[config.mk]
export PLATFORM = ihp-sg13g2
export DESIGN_NAME = alu_dispatch_unit
export DESIGN_NICKNAME = d
export VERILOG_FILES = /design/src/rtl/alu_dispatch_pkg.sv /design/src/rtl/alu_fun_onehot.sv /design/src/rtl/alu_dispatch_unit.sv
export SDC_FILE = /design/constraint.sdc
export NUM_CORES = 1
export LEC_CHECK = 0
export ABC_CLOCK_PERIOD_IN_PS = 1000
export BUFFER_PORTS_ARGS = -buffer_cell sg13g2_buf_2
export CAP_MARGIN = 5
export CORE_AREA = 18 18 81 84
export CTS_CLUSTER_DIAMETER = 100
export DETAILED_ROUTE_END_ITERATION = 10
export DIE_AREA = 0 0 99 102
export GPL_ROUTABILITY_DRIVEN = 0
export PLACE_DENSITY = 0.39
export SLEW_MARGIN = 20
export SYNTH_ARGS = -nofsm -noshare
export SYNTH_HDL_FRONTEND = slang
export SYNTH_SLANG_ARGS = --single-unit
[constraint.sdc]
create_clock -name CLK -period 1 [get_ports CLK]
set_input_delay 0.2 -clock CLK [delete_from_list [all_inputs] [get_ports CLK]]
set_output_delay 0.2 -clock CLK [all_outputs]
set_load 0.05 [all_outputs]
[src/rtl/alu_dispatch_pkg.sv]
// Shared FSM state type and configuration defaults for the ALU dispatch unit.
package alu_dispatch_pkg;

  typedef enum logic {
    IDLE = 1'b0,
    BUSY = 1'b1
  } state_e;

  localparam int DEFAULT_FUN_W          = 2;
  localparam int DEFAULT_TIMEOUT_CYCLES = 16;
  localparam int TIMER_W                = 8;

endpackage

[src/rtl/alu_fun_onehot.sv]
// Combinational decode of an ALU function code into a one-hot unit select.
module alu_fun_onehot
  import alu_dispatch_pkg::*;
#(
  parameter int FUN_W = DEFAULT_FUN_W
) (
  input  logic [FUN_W-1:0]        fun_i,
  output logic [(1<<FUN_W)-1:0]   onehot_o
);

  always_comb begin
    onehot_o        = '0;
    onehot_o[fun_i] = 1'b1;
  end

endmodule

[src/rtl/alu_dispatch_unit.sv]
// Dispatches one ALU request at a time to a one-hot selected execution unit.
// Define ALU_DISPATCH_TIMEOUT_EN to build in the hung-operation watchdog.
module alu_dispatch_unit
  import alu_dispatch_pkg::*;
#(
  parameter int                    FUN_W          = DEFAULT_FUN_W,
  parameter logic [(1<<FUN_W)-1:0] UNIT_MASK      = '1,
  parameter int                    TIMEOUT_CYCLES = DEFAULT_TIMEOUT_CYCLES
) (
  input  logic                    CLK,
  input  logic                    RST,
  input  logic [FUN_W-1:0]        ALU_FUN,
  input  logic                    IN_VALID,
  output logic                    IN_READY,
  input  logic [(1<<FUN_W)-1:0]   UNIT_DONE,
  output logic [(1<<FUN_W)-1:0]   UNIT_ENABLE,
  output logic [FUN_W-1:0]        ACTIVE_FUN,
  output logic                    DONE,
  output logic                    ILLEGAL,
  output logic                    TIMEOUT
);

  localparam int N_UNITS = 1 << FUN_W;

  state_e             state_q, state_d;
  logic [N_UNITS-1:0] enable_q, enable_d;
  logic [FUN_W-1:0]   fun_q, fun_d;
  logic               done_q, done_d;
  logic               illegal_q, illegal_d;
  logic [N_UNITS-1:0] fun_onehot;

  alu_fun_onehot #(
    .FUN_W    (FUN_W)
  ) u_onehot (
    .fun_i    (ALU_FUN),
    .onehot_o (fun_onehot)
  );

`ifdef ALU_DISPATCH_TIMEOUT_EN
  logic [TIMER_W-1:0] timer_q, timer_d;
  logic               timeout_q, timeout_d;
`endif

  // A matching done takes priority over the watchdog in the same cycle.
  always_comb begin
    state_d   = state_q;
    enable_d  = enable_q;
    fun_d     = fun_q;
    done_d    = 1'b0;
    illegal_d = 1'b0;
`ifdef ALU_DISPATCH_TIMEOUT_EN
    timer_d   = timer_q;
    timeout_d = 1'b0;
`endif
    case (state_q)
      IDLE: begin
        if (IN_VALID) begin
          if (UNIT_MASK[ALU_FUN]) begin
            state_d  = BUSY;
            enable_d = fun_onehot;
            fun_d    = ALU_FUN;
`ifdef ALU_DISPATCH_TIMEOUT_EN
            timer_d  = '0;
`endif
          end else begin
            illegal_d = 1'b1;
          end
        end
      end
      BUSY: begin
        if (UNIT_DONE[fun_q]) begin
          state_d  = IDLE;
          enable_d = '0;
          done_d   = 1'b1;
        end
`ifdef ALU_DISPATCH_TIMEOUT_EN
        else if (timer_q == TIMER_W'(TIMEOUT_CYCLES)) begin
          state_d   = IDLE;
          enable_d  = '0;
          timeout_d = 1'b1;
        end else begin
          timer_d = timer_q + 1'b1;
        end
`endif
      end
      default: state_d = IDLE;
    endcase
  end

  always_ff @(posedge CLK or negedge RST) begin
    if (!RST) begin
      state_q   <= IDLE;
      enable_q  <= '0;
      fun_q     <= '0;
      done_q    <= 1'b0;
      illegal_q <= 1'b0;
    end else begin
      state_q   <= state_d;
      enable_q  <= enable_d;
      fun_q     <= fun_d;
      done_q    <= done_d;
      illegal_q <= illegal_d;
    end
  end

`ifdef ALU_DISPATCH_TIMEOUT_EN
  always_ff @(posedge CLK or negedge RST) begin
    if (!RST) begin
      timer_q   <= '0;
      timeout_q <= 1'b0;
    end else begin
      timer_q   <= timer_d;
      timeout_q <= timeout_d;
    end
  end

  assign TIMEOUT = timeout_q;
`else
  logic [TIMER_W-1:0] timeout_cycles_unused;
  assign timeout_cycles_unused = TIMER_W'(TIMEOUT_CYCLES);
  assign TIMEOUT = 1'b0;
`endif

  assign IN_READY    = (state_q == IDLE);
  assign UNIT_ENABLE = enable_q;
  assign ACTIVE_FUN  = fun_q;
  assign DONE        = done_q;
  assign ILLEGAL     = illegal_q;

endmodule

# Word-level counts from Yosys, hierarchy flattened
# Cells that the tools add are included.
[word_totals] register_bits=9 input_bits=9
[classes] order_cmp=3 eq_ne=3 mux=19 bitwise=1 n_reduce_logical=3
[ops] op="4-bit two-way mux" n=3
[ops] op="1-bit two-way mux" n=11
[ops] op="4-bit case mux with 2 select lines" n=1
[ops] op="2-bit by 3-bit < comparator with 1-bit output (second input constant)" n=2
[ops] op="3-bit AND reduction" n=2
[ops] op="1-bit binary-select mux with 2-bit select" n=2
[ops] op="2-bit by 1-bit != test with 1-bit output (second input constant)" n=2
[ops] op="1-bit demux with 2-bit select" n=1
[ops] op="2-bit by 1-bit greater-or-equal comparator with 1-bit output (second input constant)" n=1
[ops] op="2-bit != test (second input constant)" n=1
[ops] op="1-bit case mux with 2 select lines" n=1
[ops] op="1-bit logical AND" n=1
[ops] op="1-bit inverter" n=1

# Longest topological paths before layout
# Gate-level depths: netlist of run 1.
[logic_depth] depth_word=7 mapped_depth=3 mapped_depth_nobuf=3

# By module
# From an unflattened synthesis of run 1, not the netlist that was laid out.
[hier_totals] hier_cells=40 area_unflattened_um2=720.3
[by_module_without_submodules] module="alu_dispatch_unit" instances=1 cells_each=36 area_each_um2=685.8
[by_module_without_submodules] module="alu_fun_onehot" instances=1 cells_each=4 area_each_um2=34.5

# Worst setup path before layout of run 1
# Ideal clock, no wire load.
[synth_timing] kind="reg-to-reg" from="reg fun_q[0] (netlist: ACTIVE_FUN[0])" to="reg enable_q[0] (netlist: UNIT_ENABLE[0])" setup_ns=0.123 arrival_time_ns=1.075 required_time_ns=0.877 setup_slack_ns=-0.199 path_stages_with_launch=4 n_path_buf=0 synth_period_minus_slack_ns=1.199 path_cell_list="dfrbpq_1 -> mux2_2 -> a221oi_1 -> mux2_1"
[synth_between] elab_chain_cells=4
[synth_rtl] element="start: declaration" line="alu_dispatch_unit.sv:27" rtl="logic [FUN_W-1:0] fun_q, fun_d;"
[synth_rtl] element="start signal: assignment" line="alu_dispatch_unit.sv:100" rtl="fun_q <= fun_d;"
[synth_rtl] element="1-bit binary-select mux with 2-bit select" line="alu_dispatch_unit.sv:71" rtl="if (UNIT_DONE[fun_q]) begin"
[synth_rtl] element="1-bit two-way mux (not written as such)" line="alu_dispatch_unit.sv:71"
[synth_rtl] element="2-bit by 1-bit != test with 1-bit output (no source line)"
[synth_rtl] element="3-bit AND reduction (no source line)"
[synth_rtl] element="end signal: assignment" line="alu_dispatch_unit.sv:99" rtl="enable_q <= enable_d;"
[synth_rtl] element="end: declaration" line="alu_dispatch_unit.sv:26" rtl="logic [N_UNITS-1:0] enable_q, enable_d;"
# Every way passes these cells. The select of a mux whose other input is x is not followed.
# A chain may end at the register's enable or synchronous reset.

# Final worst setup path of run 1
[layout_timing] from="reg fun_q[0] (netlist: ACTIVE_FUN[0])" to="reg enable_q[2] (netlist: UNIT_ENABLE[2])"
# Same word-level chain as after synthesis.

==> results of run 1 <==
==> power groups by stage <==
stage	Combinational, mW	Clock (mW)	Sequential [mW]
2_1_floorplan	0.273	0	0.904
3_3_place_gp	0.664	0	0.709
3_5_place_dp	0.670	0	0.710
4_1_cts	0.671	0.151	0.702
5_1_grt	0.721	0.171	0.711
6_report	0.669	0.148	0.695
==> per-stage QoR <==
stage,util (%),hold WS (ns),worst slack (ns),instances
after CTS,22.17,0.2318,0.03614,56
after global placement,21.31,0.3095,0.02769,52
after global routing,22.35,0.2535,-0.0009801,57
final,22.35,0.2374,0.05646,57
after detailed placement,21.31,0.3106,0.02654,52
after floorplan,-,0.2970,-0.09867,36
==> worst max-delay path: stages, from the launching register on <==
cell      delay [ns]
dfrbpq_2        0.21
mux2_1          0.17
a221oi_1        0.15
buf_2           0.14
mux2_1          0.16
==> routing by layer <==
metal / vias up / GRT usage [%] / share of wire [%]
Metal4: 0 / 0 / 3.1
Metal5: - / 0 / 0
Metal1: 166 / - / -
Metal2: 123 / 5.971 / 58
Metal3: 5 / 2.750 / 38
==> logic make-up (layout without fill, tap and decap cells) <==
| family | Yosys count | in the layout | share of synthesized area (%) |
|---|---|---|---|
| and+or+nand+nor | 11 | 11 | 14.81 |
| DFF | 8 | 8 | 56.11 |
| muxes | 7 | 7 | 18.70 |
| buffers and inverters | 5 | 26 | 4.416 |
| AOI/OAI and AO/OA | 3 | 3 | 4.930 |
| other | 1 | 2 | 1.039 |
==> cells in the mapped netlist <==
library cell	n
dfrbpq_1	8
nand2_1	1
nand2b_1	1
nor2_1	1
a221oi_1	1
mux2_1	5
nor2b_1	3
buf_1	2
a22oi_1	1
inv_1	3
tielo	1
mux2_2	2
o21ai_1	1
and2_1	1
nor3_1	2
and3_1	2
==> sequential cells by signal, summed over array words and instances (netlist names) <==
signal       count
DONE             1
state_q          1
ACTIVE_FUN       2
UNIT_ENABLE      4
==> worst paths after layout <==
kind,start,cells after the start,end,slack [ns]
min in group asynchronous,RST,1,UNIT_ENABLE[3],0.30
max in group asynchronous,RST,1,state_q,0.67
setup / recovery,ACTIVE_FUN[0],4,UNIT_ENABLE[2],0.06
hold reg to reg,UNIT_ENABLE[2],1,UNIT_ENABLE[2],0.32
setup reg to reg,ACTIVE_FUN[0],4,UNIT_ENABLE[2],0.06
hold / removal,IN_VALID,3,state_q,0.24
==> placed cells by master (no fill, tap or decap) <==
cell type and n:
inv_1 3, nor3_1 2, nand2b_1 1, and3_1 2, and2_1 1, a22oi_1 1, dfrbpq_1 7, a221oi_1 1
mux2_2 2, o21ai_1 1, buf_1 3, mux2_1 5, nor2b_1 3, buf_2 20, nor2_1 1, nand2_1 1
dfrbpq_2 1, tielo 2
==> timing repair <==
| action | CTS | global route |
|---|---|---|
| gates resized for setup | 0 | 0 |
| setup endpoints to repair | 0 | 4 |
| setup buffers | 0 | 1 |
| hold buffers | 0 | 0 |
==> final cells by class <==
| type | instances | area (sq um) |
|---|---|---|
| Fill cell | 299 | 3114 |
| Sequential cell | 8 | 393.7 |
| Timing Repair Buffer | 19 | 168.7 |
| Clock buffer | 4 | 34.47 |
| Multi-Input combinational cell | 21 | 268.5 |
| Tie cell | 2 | 14.52 |
| Inverter | 3 | 16.33 |
==> reports/results.txt, run 1 <==
The tools report the count of H-tree levels built during CTS as 1. The count of mapped cells out of synthesis was 35; the total half-perimeter wirelength after legalization and detailed placement was 1174 um. Derived from the worst setup path, the maximum achievable clock frequency is 1060 MHz.

The clock network fraction of design power was 9.8%; the largest fanout of any net on the critical path was 4. The run gives 0.99 ns as the critical path arrival. After detailed routing, the Metal4 layer carries 46 um of wire.

The number of max-fanout violations in the final report was 0; the number of diodes added for antenna fixing was 0. The critical setup path kind is register to register. The tools report the sequential cell area fraction in the yosys report as 56.11%. For the synthesis warning total, the log shows 1. The number of antenna violations at the first check in global routing is 0, and the final setup violation count is 0. Measured against its own limit, the worst slew margin works out to 94.93%. The internal portion of the total power is 0.9808 mW.

Summed over all cells, the static leakage comes to 195.5 nW. For the number of tapcells, the log shows 0. At the later pin of the worst-skew pair, clock insertion delay measures 0.16 ns. The final-report hold violation count was 0.

The logs give 0 for the total count of max-transition violations in the final report and 0 for the remaining antenna violation count. The run gives 330 as the via count of the first global-routing pass. The effective utilization at floorplan was 17.42%; the clock edge transition at the registers on the reported setup and hold paths was 0.05 ns.

The logs give 0.5314 mW for the net switching power and 4 for the first-iteration detailed-routing DRC count. For this run, the total global-route usage over all layers was measured as 2.096%. In this run the power density over the cells is 1687 mW/mm^2. The sequential share of power came out at 46.0%. The first-pass GRT wire length is 2160 um. The run gives 4 as the first-pass iteration count of the detailed router. The flow ran to the end, and the final reports show no timing, DRC or antenna violations. The logs give 2 for the worst-case clock buffer depth and 0.01010 sq mm for the die area. For the combinational group share of total power, the log shows 44.3%. The top cell type's share of synthesized area is 56.11%, and the quantity of I/O buffers inserted on ports is 16. The final worst-path cycle share was 94.35%. The routed design has 1468 um of wire.

The switching portion of total power was 35.14%. Dividing the detail-routed via count by the number of cells gives 5.158. TritonCTS built the clock tree. The final clock skew was 0.006375 ns; the critical path data required time was 1.04 ns. The mean area per synthesized cell was 19.96 sq um; the final-stage net count was 67.

In this run the worst hold path is classified as input pin to register. For the placeable core area, the log shows 0.004010 sq mm. The signed area change from the synthesized netlist to the final layout is 28.31%. The die is 102 um tall. By area the synthesized netlist is led by dfrbpq_1, mux2_1, mux2_2.

Power comes to 1.512 mW. The number of vias in the routed layout was 294; the placement row count was 17. Once placement finished, the instance area stood at 854.6 sq um. Endpoint type of the worst setup path: a register.

The total overflow left after global routing is 0. For the max capacitance violation total, the log shows 0. In this run, CTS created clock tree buffers numbering 3.

The floorplan die width works out to 99 um. The clock period could shrink to 0.9435 ns. For this design, the sink count on the clock tree is 8. STA classifies the critical path startpoint as a register. The highest ir drop seen on vdd came out at 3620 uV. For the pin with the worst max-slew slack, the measured transition is 0.1271 ns. In the routed design, unresolved DRC markers number 0.

The tools report the post-synthesis instance area as 698.5 sq um. The Metal3 wirelength from detailed routing is 565 um, and the share of cells above drive strength 1 is 40.35%. The routed wire length per instance came out at 25.75 um. For the final routed database, the setup TNS stands at 0 ns. The clock tree root buffer cell is buf_2. The number of top-level design ports was 19. The cell taking the most area after synthesis was dfrbpq_1. The finished cells cover 896.3 sq um. Counting flops and latches in the post-synthesis netlist gives 8. The unique cell type count in the Yosys netlist is 16. The maximum number of pins on one net before global-route repair is 9, and the sum of routed wire segments on Metal2 is 856 um.
(Power assumes the default switching activity.)
==> run 2: changes to the inputs <==
CTS_BUF_LIST = sg13g2_buf_8   (was unset)
GPL_ROUTABILITY_DRIVEN = unset   (was 0)
==> run 2 against run 1 <==
Net effect:
- sequential power increased by 1%
- critical path depth unchanged
- count of clock-buffer cells in the layout decreased by 1
- first-iteration DRC count decreased by 25%
- wire length decreased by 1.2%
- worst setup slack got worse by 0.0015 ns
- die area unchanged
- via count decreased by 1.4%
- sequential cell count unchanged
- sequential share of layout area decreased by 1.6 points
- total power increased by 11%
- fmax decreased by 0.16%
- critical endpoint is now UNIT_ENABLE[1]
- largest power group unchanged
==> reports/results.txt, run 2 (same netlist as run 1, synthesis figures left out) <==
The number of cells after detailed placement is 52, and the final setup slack of the worst path is 0.05498 ns. The final clock skew is 0.002725 ns, and the combinational group share of total power is 39.4%. Remaining global-route overflow: 0. The logs give 1 for the count of H-tree levels built during CTS and 2 for the first-pass iteration count of the detailed router. The minimum clock period was 0.9450 ns. The number of clock buffers added by TritonCTS is 3. The maximum number of pins on one net before global-route repair is 9, and the highest ir drop seen on vdd is 2429 uV. The logs give 0.4710 for the final RePlAce weighted congestion and 0.01010 sq mm for the die area. The critical path arrival was 0.95 ns; the slew of the pin with the lowest slew margin was 0.1257 ns. For the total global routing track utilization, the log shows 2.044%. Summed over all nets, the half-perimeter wirelength after detailed placement is 1174 um. TritonCTS built the clock tree. The final-report hold violation count is 0. The via count of the first global-routing pass was 321. The core region is 0.004010 sq mm. The flip-flop count of the largest register, all copies and words added is 4, and the routed wire length per instance is 25.91 um. The tools report the placement row count as 17. In the layout the commonest cells are buf_2, dfrbpq_1, mux2_1, inv_1. Setup violations remaining at the end of the flow were counted as 0.

The die is 102 um tall. In this run the tightest slew margin relative to its limit is 94.99%. Number of buffers inserted by post-CTS setup repair: 0.

Max-cap violations in this run came to 0. The critical setup path kind is register to register. The flow ran to the end, and the final reports show no timing, DRC or antenna violations. Based on the critical path, the design can be clocked at up to 1058 MHz. CTS placed an instance of buf_8 at the clock tree root.

The quantity of I/O buffers inserted on ports is 16. Setup repair after global routing left no endpoint under its margin. The routed design has 1451 um of wire. The beginning of the worst register-to-register path was ACTIVE_FUN[0]. The repair_antennas step left the layout with diodes totalling 0. Worst-case clock buffer depth: 2.

The clock edge transition at the registers on the reported setup and hold paths was 0.03 ns; the minimum setup slack after placement was 0.02654 ns. The run gives 0 as the post-CTS resize count. The library cell used most frequently in the layout, excluding fill and tap cells, is buf_2.

The final route contains 290 vias. The tools report the startpoint class of the critical path as a register. The worst setup path is captured at a register. The via count normalized by instance count is 5.179.

Of the total power, the share spent switching nets is 32.57%. The analysis attributes to net switching a power of 0.5468 mW. The clock reaches the later pin of the worst-skew pair after 0.12 ns. The tools report the first-iteration detailed-routing DRC count as 3. Tracing the worst setup path back leads to its startpoint at ACTIVE_FUN[0]. The tightest min-delay check is of the input pin to register type.

The run gives 0 as the number of tapcells. Registers are responsible for 41.8% of the overall power. The initial utilization of the core area, before any placement, comes to 17.42%.

The tools report the remaining antenna violation count as 0. The run gives 8 as the number of clock sinks. The logs give 18.8% for the clock network fraction of design power and 1.01 ns for the critical path data required time. The largest fanout of any net on the critical path is 4, and the number of non-filler instances in the completed layout is 56. Power spread over the standard cell area amounts to 1804 mW/mm^2. The start point of the worst hold path is IN_VALID. The total of fill cells in the finished design is 292, and the total count of max-transition violations in the final report is 0.

The utilization of the core after routing is 23.21%. The tools report the number of max-fanout violations in the final report as 0. After clock tree synthesis, the flow added hold-fix buffers numbering 0.

The final worst-path cycle share works out to 94.50%. Summed over all cells, the static leakage comes to 195.7 nW. The first global-routing pass estimated 2124 um of wire.

The internal portion of total power came out at 1.132 mW. Of the cells placed in the final design, the portion with a size suffix greater than 1 is 41.07%. In this run the horizontal extent of the chip is 99 um. The number of top-level design ports was 19; the signed area change from the synthesized netlist to the final layout was 33.25%. In the routed design, unresolved DRC markers number 0. The logs give 66 for the final-stage net count and 0 for the number of antenna violations at the first check in global routing.
==> run 2: cell count changes in the layout (fill, tap and decap cells not counted) <==
cell	change
buf_2	-3
buf_8	+3
buf_1	-2
inv_1	+1
==> run 2: layer usage <==
metal / wire length, um / GRT usage, %
Metal3: 531 / 2.601
Metal2: 920 / 5.924
Metal5: 0 / 0
Metal4: 0 / 0
==> run 2: worst paths after layout <==
check,endpoint,slack [ns],cells past startpoint
setup / recovery,UNIT_ENABLE[1],0.05,4
hold / removal,state_q,0.28,3
setup reg to reg,UNIT_ENABLE[1],0.05,4
hold reg to reg,UNIT_ENABLE[2],0.31,1
max in group asynchronous,ACTIVE_FUN[0],0.63,1
min in group asynchronous,UNIT_ENABLE[3],0.34,1
==> run 2: area by class of cell <==
type / count / area (sq um) / share of cell area [%]
inverter: 3 / 16.33 / 1.754
tie: 2 / 14.52 / 1.559
sequential: 8 / 393.7 / 42.30
multi-input combinational: 21 / 268.5 / 28.85
clock buffer: 3 / 70.76 / 7.602
clock inverter: 1 / 5.443 / 0.5848
timing repair buffer: 18 / 161.5 / 17.35
==> run 2: worst max-delay path, stage by stage (launching register included) <==
cell and delay, ns:
dfrbpq_2 0.20, mux2_2 0.19, a221oi_1 0.13, buf_2 0.15, mux2_1 0.17
==> run 2: power by group through the flow <==
| stage | Sequential, mW | Clock, mW | Combinational (mW) |
|---|---|---|---|
| finish | 0.702 | 0.316 | 0.661 |
| global route | 0.719 | 0.336 | 0.710 |
| CTS | 0.707 | 0.321 | 0.671 |
| detailed placement | 0.710 | 0 | 0.670 |
| global placement | 0.709 | 0 | 0.664 |
| floorplan | 0.904 | 0 | 0.273 |
==> run 2: per-stage QoR <==
step           total power [mW]  hold WS (ns)  setup TNS [ns]  cell area [sq um]
3_3_place_gp              1.373        0.3095               0              854.6
3_5_place_dp              1.380        0.3106               0              854.6
2_1_floorplan             1.177        0.2970         -0.3947              707.6
4_1_cts                   1.699        0.2701               0              930.8
6_report                  1.679        0.2770               0              930.8
5_1_grt                   1.765        0.3086               0              930.8
